[config.mk]
export PLATFORM = ihp-sg13g2
export DESIGN_NAME = debug_cmd_decoder
export DESIGN_NICKNAME = d
export VERILOG_FILES = /design/src/rtl/debug_cmd_decoder.sv
export SDC_FILE = /design/constraint.sdc
export NUM_CORES = 1
export LEC_CHECK = 0
export BUFFER_PORTS_ARGS = -buffer_cell sg13g2_buf_4
export CORE_MARGIN = 20
export CORE_UTILIZATION = 45
export CTS_CLUSTER_DIAMETER = 150
export DETAILED_ROUTE_END_ITERATION = 16
export HOLD_SLACK_MARGIN = 0.08
export PLACE_DENSITY_LB_ADDON = 0.15
export SYNTH_ARGS = -nofsm -noshare
export SYNTH_HDL_FRONTEND = slang
export SYNTH_SLANG_ARGS = --single-unit
[constraint.sdc]
create_clock -name i_clk -period 3.7 [get_ports i_clk]
set_clock_uncertainty 0.1 [all_clocks]
set_input_delay 0.37 -clock i_clk [delete_from_list [all_inputs] [get_ports i_clk]]
set_output_delay 0.37 -clock i_clk [all_outputs]
set_load 0.01 [all_outputs]
[src/rtl/debug_cmd_decoder.sv]
// Purpose: decodes single-byte UART debug commands into continue/step controls and replies ACK/NAK.
// Latency: C/H reply pulses o_tx_start 2 cycles after i_rx_done; first step rises 1 edge after the count byte.
// Backpressure: one command at a time; bytes arriving while stepping or replying are dropped and flag o_overrun.
module debug_cmd_decoder #(
    parameter int          STEP_HIGH   = 2,
    parameter int          STEP_LOW    = 2,
    parameter int          ARG_TIMEOUT = 1000000,
    parameter logic [7:0]  ACK_BYTE    = 8'h06,
    parameter logic [7:0]  NAK_BYTE    = 8'h15
) (
    input  logic       i_clk,
    input  logic       i_rst,
    input  logic [7:0] i_rx_data,
    input  logic       i_rx_done,
    input  logic       i_tx_done,
    output logic [7:0] o_tx_data,
    output logic       o_tx_start,
    output logic       o_continue,
    output logic       o_valid,
    output logic       o_busy,
    output logic       o_overrun
);

    localparam int HOLD_MAX = (STEP_HIGH > STEP_LOW) ? STEP_HIGH : STEP_LOW;
    localparam int HW       = $clog2(HOLD_MAX + 1);
    localparam int TW       = $clog2(ARG_TIMEOUT + 1);

    typedef enum logic [2:0] {
        IDLE, GET_ARG, STEP_HI, STEP_LO, SEND, WAIT_TX
    } state_t;

    state_t          r_state,     w_state_nxt;
    logic [7:0]      r_cnt,       w_cnt_nxt;
    logic [HW-1:0]   r_hold,      w_hold_nxt;
    logic [TW-1:0]   r_tmo,       w_tmo_nxt;
    logic [7:0]      r_reply,     w_reply_nxt;
    logic            r_continue,  w_continue_nxt;
    logic            r_valid,     w_valid_nxt;
    logic            r_tx_start,  w_tx_start_nxt;
    logic [7:0]      r_tx_data,   w_tx_data_nxt;
    logic            r_overrun,   w_overrun_nxt;

    // State and registered outputs; reset aborts any step train or pending reply.
    always_ff @(posedge i_clk or negedge i_rst) begin
        if (!i_rst) begin
            r_state    <= IDLE;
            r_cnt      <= '0;
            r_hold     <= '0;
            r_tmo      <= '0;
            r_reply    <= 8'h00;
            r_continue <= 1'b0;
            r_valid    <= 1'b0;
            r_tx_start <= 1'b0;
            r_tx_data  <= 8'h00;
            r_overrun  <= 1'b0;
        end else begin
            r_state    <= w_state_nxt;
            r_cnt      <= w_cnt_nxt;
            r_hold     <= w_hold_nxt;
            r_tmo      <= w_tmo_nxt;
            r_reply    <= w_reply_nxt;
            r_continue <= w_continue_nxt;
            r_valid    <= w_valid_nxt;
            r_tx_start <= w_tx_start_nxt;
            r_tx_data  <= w_tx_data_nxt;
            r_overrun  <= w_overrun_nxt;
        end
    end

    // Next-state and next-output decode for the command FSM.
    always_comb begin
        w_state_nxt    = r_state;
        w_cnt_nxt      = r_cnt;
        w_hold_nxt     = r_hold;
        w_tmo_nxt      = r_tmo;
        w_reply_nxt    = r_reply;
        w_continue_nxt = r_continue;
        w_valid_nxt    = r_valid;
        w_tx_start_nxt = 1'b0;
        w_tx_data_nxt  = r_tx_data;
        w_overrun_nxt  = r_overrun;

        case (r_state)
            IDLE: begin
                if (i_rx_done) begin
                    case (i_rx_data)
                        8'h43: begin
                            w_continue_nxt = 1'b1;
                            w_reply_nxt    = ACK_BYTE;
                            w_state_nxt    = SEND;
                        end
                        8'h48: begin
                            w_continue_nxt = 1'b0;
                            w_overrun_nxt  = 1'b0;
                            w_reply_nxt    = ACK_BYTE;
                            w_state_nxt    = SEND;
                        end
                        8'h53: begin
                            // Stepping only makes sense while halted.
                            if (r_continue) begin
                                w_reply_nxt = NAK_BYTE;
                                w_state_nxt = SEND;
                            end else begin
                                w_tmo_nxt   = '0;
                                w_state_nxt = GET_ARG;
                            end
                        end
                        default: begin
                            w_reply_nxt = NAK_BYTE;
                            w_state_nxt = SEND;
                        end
                    endcase
                end
            end
            GET_ARG: begin
                // A byte arriving on the expiry cycle still wins over the timeout.
                if (i_rx_done) begin
                    if (i_rx_data == 8'h00) begin
                        w_reply_nxt = ACK_BYTE;
                        w_state_nxt = SEND;
                    end else begin
                        w_cnt_nxt   = i_rx_data;
                        w_valid_nxt = 1'b1;
                        w_hold_nxt  = '0;
                        w_state_nxt = STEP_HI;
                    end
                end else if (r_tmo == TW'(ARG_TIMEOUT - 1)) begin
                    w_reply_nxt = NAK_BYTE;
                    w_state_nxt = SEND;
                end else begin
                    w_tmo_nxt = r_tmo + TW'(1);
                end
            end
            STEP_HI: begin
                if (r_hold == HW'(STEP_HIGH - 1)) begin
                    w_valid_nxt = 1'b0;
                    w_cnt_nxt   = r_cnt - 8'd1;
                    w_hold_nxt  = '0;
                    w_state_nxt = STEP_LO;
                end else begin
                    w_hold_nxt = r_hold + HW'(1);
                end
            end
            STEP_LO: begin
                if (r_hold == HW'(STEP_LOW - 1)) begin
                    w_hold_nxt = '0;
                    if (r_cnt == 8'd0) begin
                        w_reply_nxt = ACK_BYTE;
                        w_state_nxt = SEND;
                    end else begin
                        w_valid_nxt = 1'b1;
                        w_state_nxt = STEP_HI;
                    end
                end else begin
                    w_hold_nxt = r_hold + HW'(1);
                end
            end
            SEND: begin
                w_tx_data_nxt  = r_reply;
                w_tx_start_nxt = 1'b1;
                w_state_nxt    = WAIT_TX;
            end
            WAIT_TX: begin
                if (i_tx_done) begin
                    w_state_nxt = IDLE;
                end
            end
            default: begin
                w_state_nxt = IDLE;
            end
        endcase

        // Bytes that arrive while stepping or replying are lost; remember that it happened.
        if (i_rx_done && (r_state == STEP_HI || r_state == STEP_LO ||
                          r_state == SEND    || r_state == WAIT_TX)) begin
            w_overrun_nxt = 1'b1;
        end
    end

    assign o_tx_data  = r_tx_data;
    assign o_tx_start = r_tx_start;
    assign o_continue = r_continue;
    assign o_valid    = r_valid;
    assign o_overrun  = r_overrun;
    assign o_busy     = (r_state != IDLE);

endmodule

### Word level (Yosys, flattened, before mapping)

Index checks and enable logic that the tools add are counted.

| operators by class | value |
|---|---|
| reduce and logical (&&, ||, !) cells | 27 |
| eq/ne operators | 25 |
| $add $sub $neg | 3 |
| mux-type cells | 46 |

Operator list:

| cell | number |
|---|---|
| $mux 20 | 5 |
| $mux 8 | 10 |
| $pmux 20 s2 | 1 |
| $pmux 8 s2 | 2 |
| $mux 3 | 10 |
| $eq 8x7->1 const B | 3 |
| $ne 2x2->1 const B | 12 |
| $pmux 8 s3 | 1 |
| $add 20x1->20 const B | 1 |
| $eq 20x20->1 const B | 1 |
| $pmux 3 s6 | 1 |
| $logic_not 8->1 | 2 |
| $reduce_bool 2->1 | 7 |
| $reduce_and 6->1 | 2 |
| $mux 1 | 10 |
| $ne 3x3->1 const B | 3 |
| $reduce_and 3->1 | 3 |
| $reduce_bool 3->1 | 3 |
| $sub 8x1->8 const B | 1 |
| $reduce_and 7->1 | 1 |
| $eq 3x2->1 const B | 2 |
| $eq 3x3->1 const B | 2 |
| $mux 2 | 3 |
| $reduce_and 5->1 | 1 |
| 11 further kinds | 14 |

| word-level totals | value |
|---|---|
| register bits after elaboration | 53 |
| output and inout bits | 13 |

### Depth between registers and ports, before layout

Gate-level depths: netlist (run 1).

| depth | value |
|---|---|
| depth after elaboration | 7 |
| mapped depth | 8 |
| mapped depth without buffers | 7 |

### Worst setup path before layout (run 1)

No wires, ideal clock.

| timing | value |
|---|---|
| kind | input-to-reg |
| start | input i_rx_data[7] |
| end | register r_tmo[19] |
| data arrival time | 1,375 ps |
| buffers on the path | 2 |
| stages | 8 |
| path slack | 2,103 ps |
| setup time | 122 ps |
| required time | 3,478 ps |
| path through | nor2_1 > and4_1 > buf_1 > a21oi_1 > or2_1 > buf_4 > nor4_1 > mux2_1 |

| on the way | value |
|---|---|
| longest elaborated chain between the ends | 3 |

Ends and longest elaborated chain:

| what | line | text |
|---|---|---|
| from (decl) | 13 | `input logic [7:0] i_rx_data,` |
| $eq 8x7->1 | 86 | `case (i_rx_data)` |
| $ne 2x2->1 (no line) | n/a |  |
| $reduce_and 6->1 (no line) | n/a |  |
| to (signal assigned) | 60 | `r_tmo <= w_tmo_nxt;` |
| to (decl) | 35 | `logic [TW-1:0] r_tmo, w_tmo_nxt;` |

No other way between the ends.
A chain may end at the register's enable or synchronous reset.

### Final worst setup path (run 1)

| timing | value |
|---|---|
| start | register r_tmo[0] |
| end | register r_tmo[17] |

| on the way | value |
|---|---|
| longest elaborated chain between the ends | 4 |
| elaborated cells on any way between the ends | 7 |

Ends and longest elaborated chain:

| what | line | text |
|---|---|---|
| $add 20x1->20 | 131 | `w_tmo_nxt = r_tmo + TW'(1);` |
| $mux 20 | 127 | `end else if (r_tmo == TW'(ARG_TIMEOUT - 1)) begin` |
| $mux 20 | 117 | `if (i_rx_done) begin` |
| $pmux 20 s2 | 83 | `case (r_state)` |

Several ways; a longest one is shown, not always the timed one. The select of a mux whose other input is x is not followed.

==> flow_summary_export.csv, run 1 <==
group,metric,value,unit
floorplanning,die_area,19600,sq um
drt,drc_errors,0,
sta,maxSlewHeadroom,85.4,%
place,portBuffers,20,
logic_synthesis,synthCells,294,
status,outcome,"finished clean",
place,placedInstanceArea,4800,sq um
logic_synthesis,yosysTopAreaCell,"dfrbpq_1",
final_layout,fin_nets,340,
critical_path,path_class,"flop to flop",
power,p_seq_share,60.4,%
floorplanning,start_util,47.9,%
floorplanning,die_h,140,um
logic_synthesis,seq_area_frac_synth,46.8,%
critical_path,end_kind,"flop",
final_layout,fill_cells,544,
logic_synthesis,synthTopCellsByArea,"dfrbpq_1 (47%), a21oi_1 (5.6%), o21ai_1 (4.8%)",
logic_synthesis,synth_seq_cells,43,
final_layout,area_growth,10.2,%
sta,rsz0062_at_grt,"false",
critical_path,worst_ep_required_time,3.71,ns
power,p_clk_share,14.0,%
sta,drv_fanout,0,
sta,min_period,1.88,ns
clocking,cts_resized,0,
clocking,hold_buffers,0,
place,dp.final_hpwl,6030,um
logic_synthesis,syn-cell-area,4500,sq um
final_layout,final_area,4960,sq um
clocking,cts_tree,"done",
clocking,clock_latency,0.23,ns
worst_hold_path,hold_start,"r_reply[2]$_DFFE_PN0P_",
drt,avgViaCountPerCell,6.51,
global_routing,grt_antenna_before_repair,0,
power,leakage,298,nW
critical_path,cp_max_fo,7,
power,switching_share,26.3,%
sta,fmax,0.533,GHz
drt,vias,2156,
clocking,root_buffer,"buf_4",
sta,timing.final.ws_setup,1.82,ns
critical_path,r2r-end,"r_tmo[17]$_DFFE_PN0P_",
logic_synthesis,ys_warn_count,1,
drt,dr.pass1.iters,4,
critical_path,worstPathArrival,1.88,ns
floorplanning,nWellTaps,0,
drt,drt-initial-drc-count,202,
critical_path,crit_buf_inv,0,
sta,setup_viol,0,
critical_path,slowest_stage,"nand4_1",
global_routing,grt_pass1_wl,12900,um
floorplanning,coreArea,9390,sq um
power,netSwitchingPower,0.000373,W
final_layout,antennaDiodeCount,0,
run,maxCapViolations,0,
clocking,clock_sinks,43,
logic_synthesis,synth_top_area_share,46.8,%
critical_path,r2r-start,"r_tmo[0]$_DFFE_PN0P_",
floorplanning,rows,25,
logic_synthesis,ys_types,30,
critical_path,ff2ff_setup_slack,1.82,ns
critical_path,max_stage_delay,0.38,ns
place,dp_cells,317,
power,intPower,0.00104,W
sta,timing.final.crit_share,50.7,%
clocking,clock_path_buffers,2,
clocking,cts_setup_buffers,0,
clocking,clk_pin_slew_worst_paths,0.05,ns
logic_synthesis,syn_avg_cell_area,15.3,sq um
worst_hold_path,holdPathEnd,"r_reply[2]$_DFFE_PN0P_",
clocking,cts_max_level,3,
power,p_comb_share,25.7,%
sta,finalHoldViolations,0,
place,place_ws,1.86,ns
power,ir_drop,2010,uV
global_routing,gr-total-overflow,0,
worst_hold_path,hp-class,"flop to flop",
critical_path,crit_path_frequent_cell,"nand4_1",
sta,worst_pin_slew,0.365,ns
critical_path,cp_cell_sequence,"nand4_1 -> nor4_2 -> nand4_1 -> nor4_1 -> xnor2_1 -> nor2_1",
sta,slew_viol_final,0,
drt,ant_nets,0,
global_routing,grt_max_degree,9,
floorplanning,die_x,140,um
worst_hold_path,holdPathStages,1,
sta,finalSetupTns,0,ns
floorplanning,io_pins,25,
sta,whs,0.186,ns
critical_path,rr_worst_depth,6,
final_layout,finalNonFillerCells,331,
drt,drt-wirelength-per-cell,23.7,um
power,p_per_area,286,nW/um^2
global_routing,grt_pass1_vias,2184,
place,place.gp.congestion,0.494,
drt,wl,7860,um
global_routing,grt_util_all_layers,5.80,%
critical_path,cp-start-kind,"flop",
critical_path,cpLargestDelayFamily,"simple AND/OR/NAND/NOR gates",
clocking,cts_buffers,9,
final_layout,layout-drive-gt1-share,9.37,%
## metrics by stage
step / power, W / util, %
2_1_floorplan: 0.00111 / -
3_3_place_gp: 0.00122 / 51.1
3_5_place_dp: 0.00122 / 51.1
4_1_cts: 0.00142 / 52.8
5_1_grt: 0.00150 / 52.8
6_report: 0.00142 / 52.8
## worst register-to-register path, stage by stage, from the launching register on
cell      delay (ns)
dfrbpq_1        0.22
nand4_1         0.33
nor4_2          0.28
nand4_1         0.38
nor4_1          0.25
xnor2_1         0.14
nor2_1          0.05
## power by group through the flow
stage / logic, W / registers, W / clock network [W]
final: 0.000364 / 0.000855 / 0.000198
after global routing: 0.000409 / 0.000867 / 0.000222
after CTS: 0.000365 / 0.000854 / 0.000205
after detailed placement: 0.000363 / 0.000861 / 0
after global placement: 0.000361 / 0.000860 / 0
after floorplan: 0.000261 / 0.000845 / 0
## kinds of logic after synthesis
kind of cell / share of synthesized area, %
AND/OR/NAND/NOR: 28.1
AO/OA/AOI/OAI: 13.8
flip-flops: 46.8
buffers and inverters: 5.04
XOR/XNOR: 3.23
multiplexers: 2.82
other: 0.161
## synth_stat cells
cell / count
dfrbpq_1: 43
a21oi_1: 28
nor2_1: 27
o21ai_1: 24
buf_1: 16
inv_1: 16
nand2_1: 16
nand2b_1: 16
nor4_1: 16
nor3_1: 11
xnor2_1: 10
a21o_1: 9
nand3_1: 9
and2_1: 8
mux2_1: 7
or2_1: 7
nand4_1: 6
nand3b_1: 5
or3_1: 4
and4_1: 3
nor2b_1: 3
a22oi_1: 2
a221oi_1: 1
and3_1: 1
buf_2: 1
buf_4: 1
nor3_2: 1
nor4_2: 1
or4_1: 1
tielo: 1
## worst max path at each step
stage / from / endpoint / slack (ns) / cells after the start
after detailed placement: i_rx_done / r_tmo[13]$_DFFE_PN0P_ / 1.86 / 7
after global routing: r_tmo[0]$_DFFE_PN0P_ / r_tmo[18]$_DFFE_PN0P_ / 1.68 / 7
after CTS: r_tmo[0]$_DFFE_PN0P_ / r_tmo[17]$_DFFE_PN0P_ / 1.84 / 6
after global placement: i_rx_done / r_tmo[13]$_DFFE_PN0P_ / 1.86 / 7
after floorplan: i_rx_data[7] / r_tmo[19]$_DFFE_PN0P_ / 2.10 / 8
final: r_tmo[0]$_DFFE_PN0P_ / r_tmo[17]$_DFFE_PN0P_ / 1.82 / 6
## layout by cell type (no fill, tap or decap), types with 3 or more instances in the layout
cell type,instances
or2_1,7
dfrbpq_1,43
a21o_1,9
xnor2_1,10
nand2_1,16
and2_1,8
and4_1,3
nor2_1,27
nand2b_1,16
nand3b_1,5
nand4_1,6
buf_1,18
nor2b_1,3
or3_1,4
nand3_1,9
tielo,4
a21oi_1,28
nor3_1,11
inv_1,21
o21ai_1,24
mux2_1,7
buf_4,29
nor4_1,16
## flip-flops by register name, summed over array words and instances (netlist names)
signal	flops
r_reply	3
o_valid	1
o_overrun	1
r_cnt	8
o_tx_data	3
o_tx_start	1
r_tmo	20
r_state	3
r_hold	2
o_continue	1
## routing by layer
metal / vias up / track usage (%) / wire (um)
Metal3: 35 / 9.36 / 3680
Metal4: 0 / 0 / 121
Metal5: - / 0 / 0
Metal1: 1123 / - / -
Metal2: 998 / 14.4 / 4060
## final cells by class
type | instances | area, sq um | area share [%]
multi-input combinational | 216 | 2160 | 43.5
sequential | 43 | 2110 | 42.5
timing repair buffer | 38 | 421 | 8.49
clock buffer | 9 | 131 | 2.63
inverter | 16 | 87.1 | 1.76
tie | 4 | 29.0 | 0.585
clock inverter | 5 | 27.2 | 0.549
Note: power is estimated with default switching activity, not from simulation.
==> run 2, diff against run 1 <==
Clock period 3.7 ns to 1.6 ns, I/O delays scaled along.
==> flow_summary_export.csv, run 2 (synthesized netlist as in run 1, its figures left out) <==
group,metric,value,unit
status,outcome,"finished clean",
final_layout,reg_top3,"r_tmo (20), r_cnt (8)",
final_layout,final_common_cell,"dfrbpq_1",
drt,drc_errors,0,
critical_path,rr_worst_depth,8,
global_routing,grt_antenna_before_repair,0,
critical_path,ff2ff_setup_slack,0.08,ns
sta,min_period,1.55,ns
drt,wl,8180,um
drt,drt-initial-drc-count,125,
critical_path,path_class,"input pin to flop",
critical_path,r2r-end,"r_reply[1]$_DFFE_PN0P_",
critical_path,crit_end,"r_tmo[3]$_DFFE_PN0P_",
critical_path,r2r-start,"r_tmo[2]$_DFFE_PN0P_",
clocking,clock_path_buffers,2,
clocking,clock_latency,0.23,ns
final_layout,regMostFlops,"r_tmo",
global_routing,gr-total-overflow,0,
drt,dr.pass1.iters,4,
floorplanning,die_h,140,um
floorplanning,io_pins,25,
clocking,cts_buffers,9,
critical_path,crit_path_start,"i_rx_data[3]",
final_layout,fill_cells,538,
global_routing,grt_max_degree,9,
floorplanning,die_area,19600,sq um
power,leakage,281,nW
final_layout,area_growth,17.6,%
run,maxCapViolations,0,
power,ir_drop,5530,uV
sta,drv_fanout,0,
drt,ant_nets,0,
final_layout,fin_nets,368,
clocking,cts_max_level,3,
place,place.gp.congestion,0.493,
critical_path,cp_cell_sequence,"dlygate4sd3_1 -> buf_4 -> nor2b_1 -> and4_1 -> a21oi_2 -> buf_1 -> nor4_1 -> xnor2_1 -> nor2_1",
sta,timing.final.crit_share,97.2,%
global_routing,grt_pass1_wl,13600,um
worst_hold_path,hp-class,"input pin to flop",
sta,finalHoldViolations,0,
sta,slew_viol_final,0,
sta,fmax,0.643,GHz
critical_path,cp_max_fo,7,
clocking,cts_tree,"done",
clocking,root_buffer,"buf_4",
critical_path,slowest_stage,"dlygate4sd3_1",
global_routing,grt_util_all_layers,5.97,%
place,portBuffers,20,
final_layout,layout-drive-gt1-share,13.4,%
floorplanning,coreArea,9390,sq um
sta,worst_pin_slew,0.278,ns
sta,maxSlewHeadroom,88.9,%
final_layout,final_cell_mix,"dfrbpq_1 (43), buf_4 (31), buf_1 (29)",
global_routing,grt_pass1_vias,2371,
final_layout,antennaDiodeCount,0,
floorplanning,nWellTaps,0,
power,p_per_area,638,nW/um^2
power,power,0.00338,W
floorplanning,rows,25,
critical_path,cp-start-kind,"input pin",
drt,avgViaCountPerCell,6.26,
sta,rsz0062_at_grt,"false",
critical_path,worstPathArrival,1.56,ns
critical_path,end_kind,"flop",
clocking,clock_sinks,43,
drt,vias,2247,
clocking,clk_pin_slew_worst_paths,0.05,ns
sta,finalSetupTns,0,ns
place,dp.final_hpwl,6300,um
critical_path,max_stage_delay,0.36,ns
drt,drt-wirelength-per-cell,22.8,um
sta,setup_viol,0,
floorplanning,start_util,47.9,%
final_layout,largest_register_ffs,20,
critical_path,worst_ep_required_time,1.61,ns
floorplanning,die_x,140,um
run 2: cell types whose count changed in the layout (fill, tap and decap cells not counted), moves of 2 or more:
cell | before | now
a21oi_2 | 0 | 2
buf_2 | 0 | 9
a21oi_1 | 28 | 26
buf_4 | 29 | 31
nor4_1 | 16 | 14
dlygate4sd3_1 | 0 | 6
nor4_2 | 1 | 3
buf_1 | 18 | 29
run 2: worst min path at each step:
stage | end | slack [ns] | cells past startpoint | startpoint
detailed placement | r_hold[1]$_DFFE_PN0P_ | 0.17 | 2 | r_hold[1]$_DFFE_PN0P_
global placement | r_hold[1]$_DFFE_PN0P_ | 0.17 | 2 | r_hold[1]$_DFFE_PN0P_
CTS | r_state[0]$_DFFE_PN0P_ | 0.08 | 4 | i_tx_done
finish | r_state[0]$_DFFE_PN0P_ | 0.08 | 4 | i_tx_done
global route | r_cnt[6]$_DFFE_PN0P_ | 0.09 | 4 | i_rx_data[6]
floorplan | o_continue$_DFFE_PN0P_ | 0.16 | 0 | i_rst
run 2: metrics by stage:
stage / cells / util [%] / setup slack [ns] / hold slack, ns / area [sq um]
6_report: 359 / 56.3 / 0.0455 / 0.0846 / 5290
5_1_grt: 359 / 56.3 / 0.00643 / 0.0883 / 5290
4_1_cts: 354 / 55.3 / 0.0121 / 0.0806 / 5190
3_5_place_dp: 334 / 52.6 / 0.0252 / 0.175 / 4940
3_3_place_gp: 334 / 52.6 / 0.0426 / 0.173 / 4940
2_1_floorplan: 297 / - / 0.0670 / 0.157 / 4520
run 2: power breakdown:
part / internal, W / switching (W) / total, W
Sequential: 0.00181 / 0.000148 / 0.00196
Clock: 0.000216 / 0.000248 / 0.000464
Combinational: 0.000452 / 0.000504 / 0.000956
Total: 0.00248 / 0.000900 / 0.00338
run 2: area by class of cell:
| cell class | count | area, sq um | area share [%] |
|---|---|---|---|
| clock buffer | 9 | 131 | 2.47 |
| clock inverter | 5 | 27.2 | 0.514 |
| inverter | 16 | 87.1 | 1.65 |
| multi-input combinational | 216 | 2200 | 41.6 |
| timing repair buffer | 66 | 709 | 13.4 |
| sequential | 43 | 2110 | 39.8 |
| tie | 4 | 29.0 | 0.549 |
run 2: what timing repair did:
item	in CTS	in global routing
endpoints found under the setup margin	0	22
setup buffers	0	5
hold endpoints to repair	9	0
gates resized for setup	0	9
hold buffers	6	0
run 2: worst max-delay path, delay by kind of cell:
family          cells  cell delay, ns
simple gates        4            0.53
compound gates      1            0.13
buf+inv             3            0.60
xor+xnor            1            0.14
run 2: metal layers:
metal   vias to the layer above  wire, um  GRT usage [%]
Metal3                       36      3860           10.2
Metal2                     1026      4200           14.1
Metal4                        0       123              0
Metal5                        -         0              0
Metal1                     1185         -              -
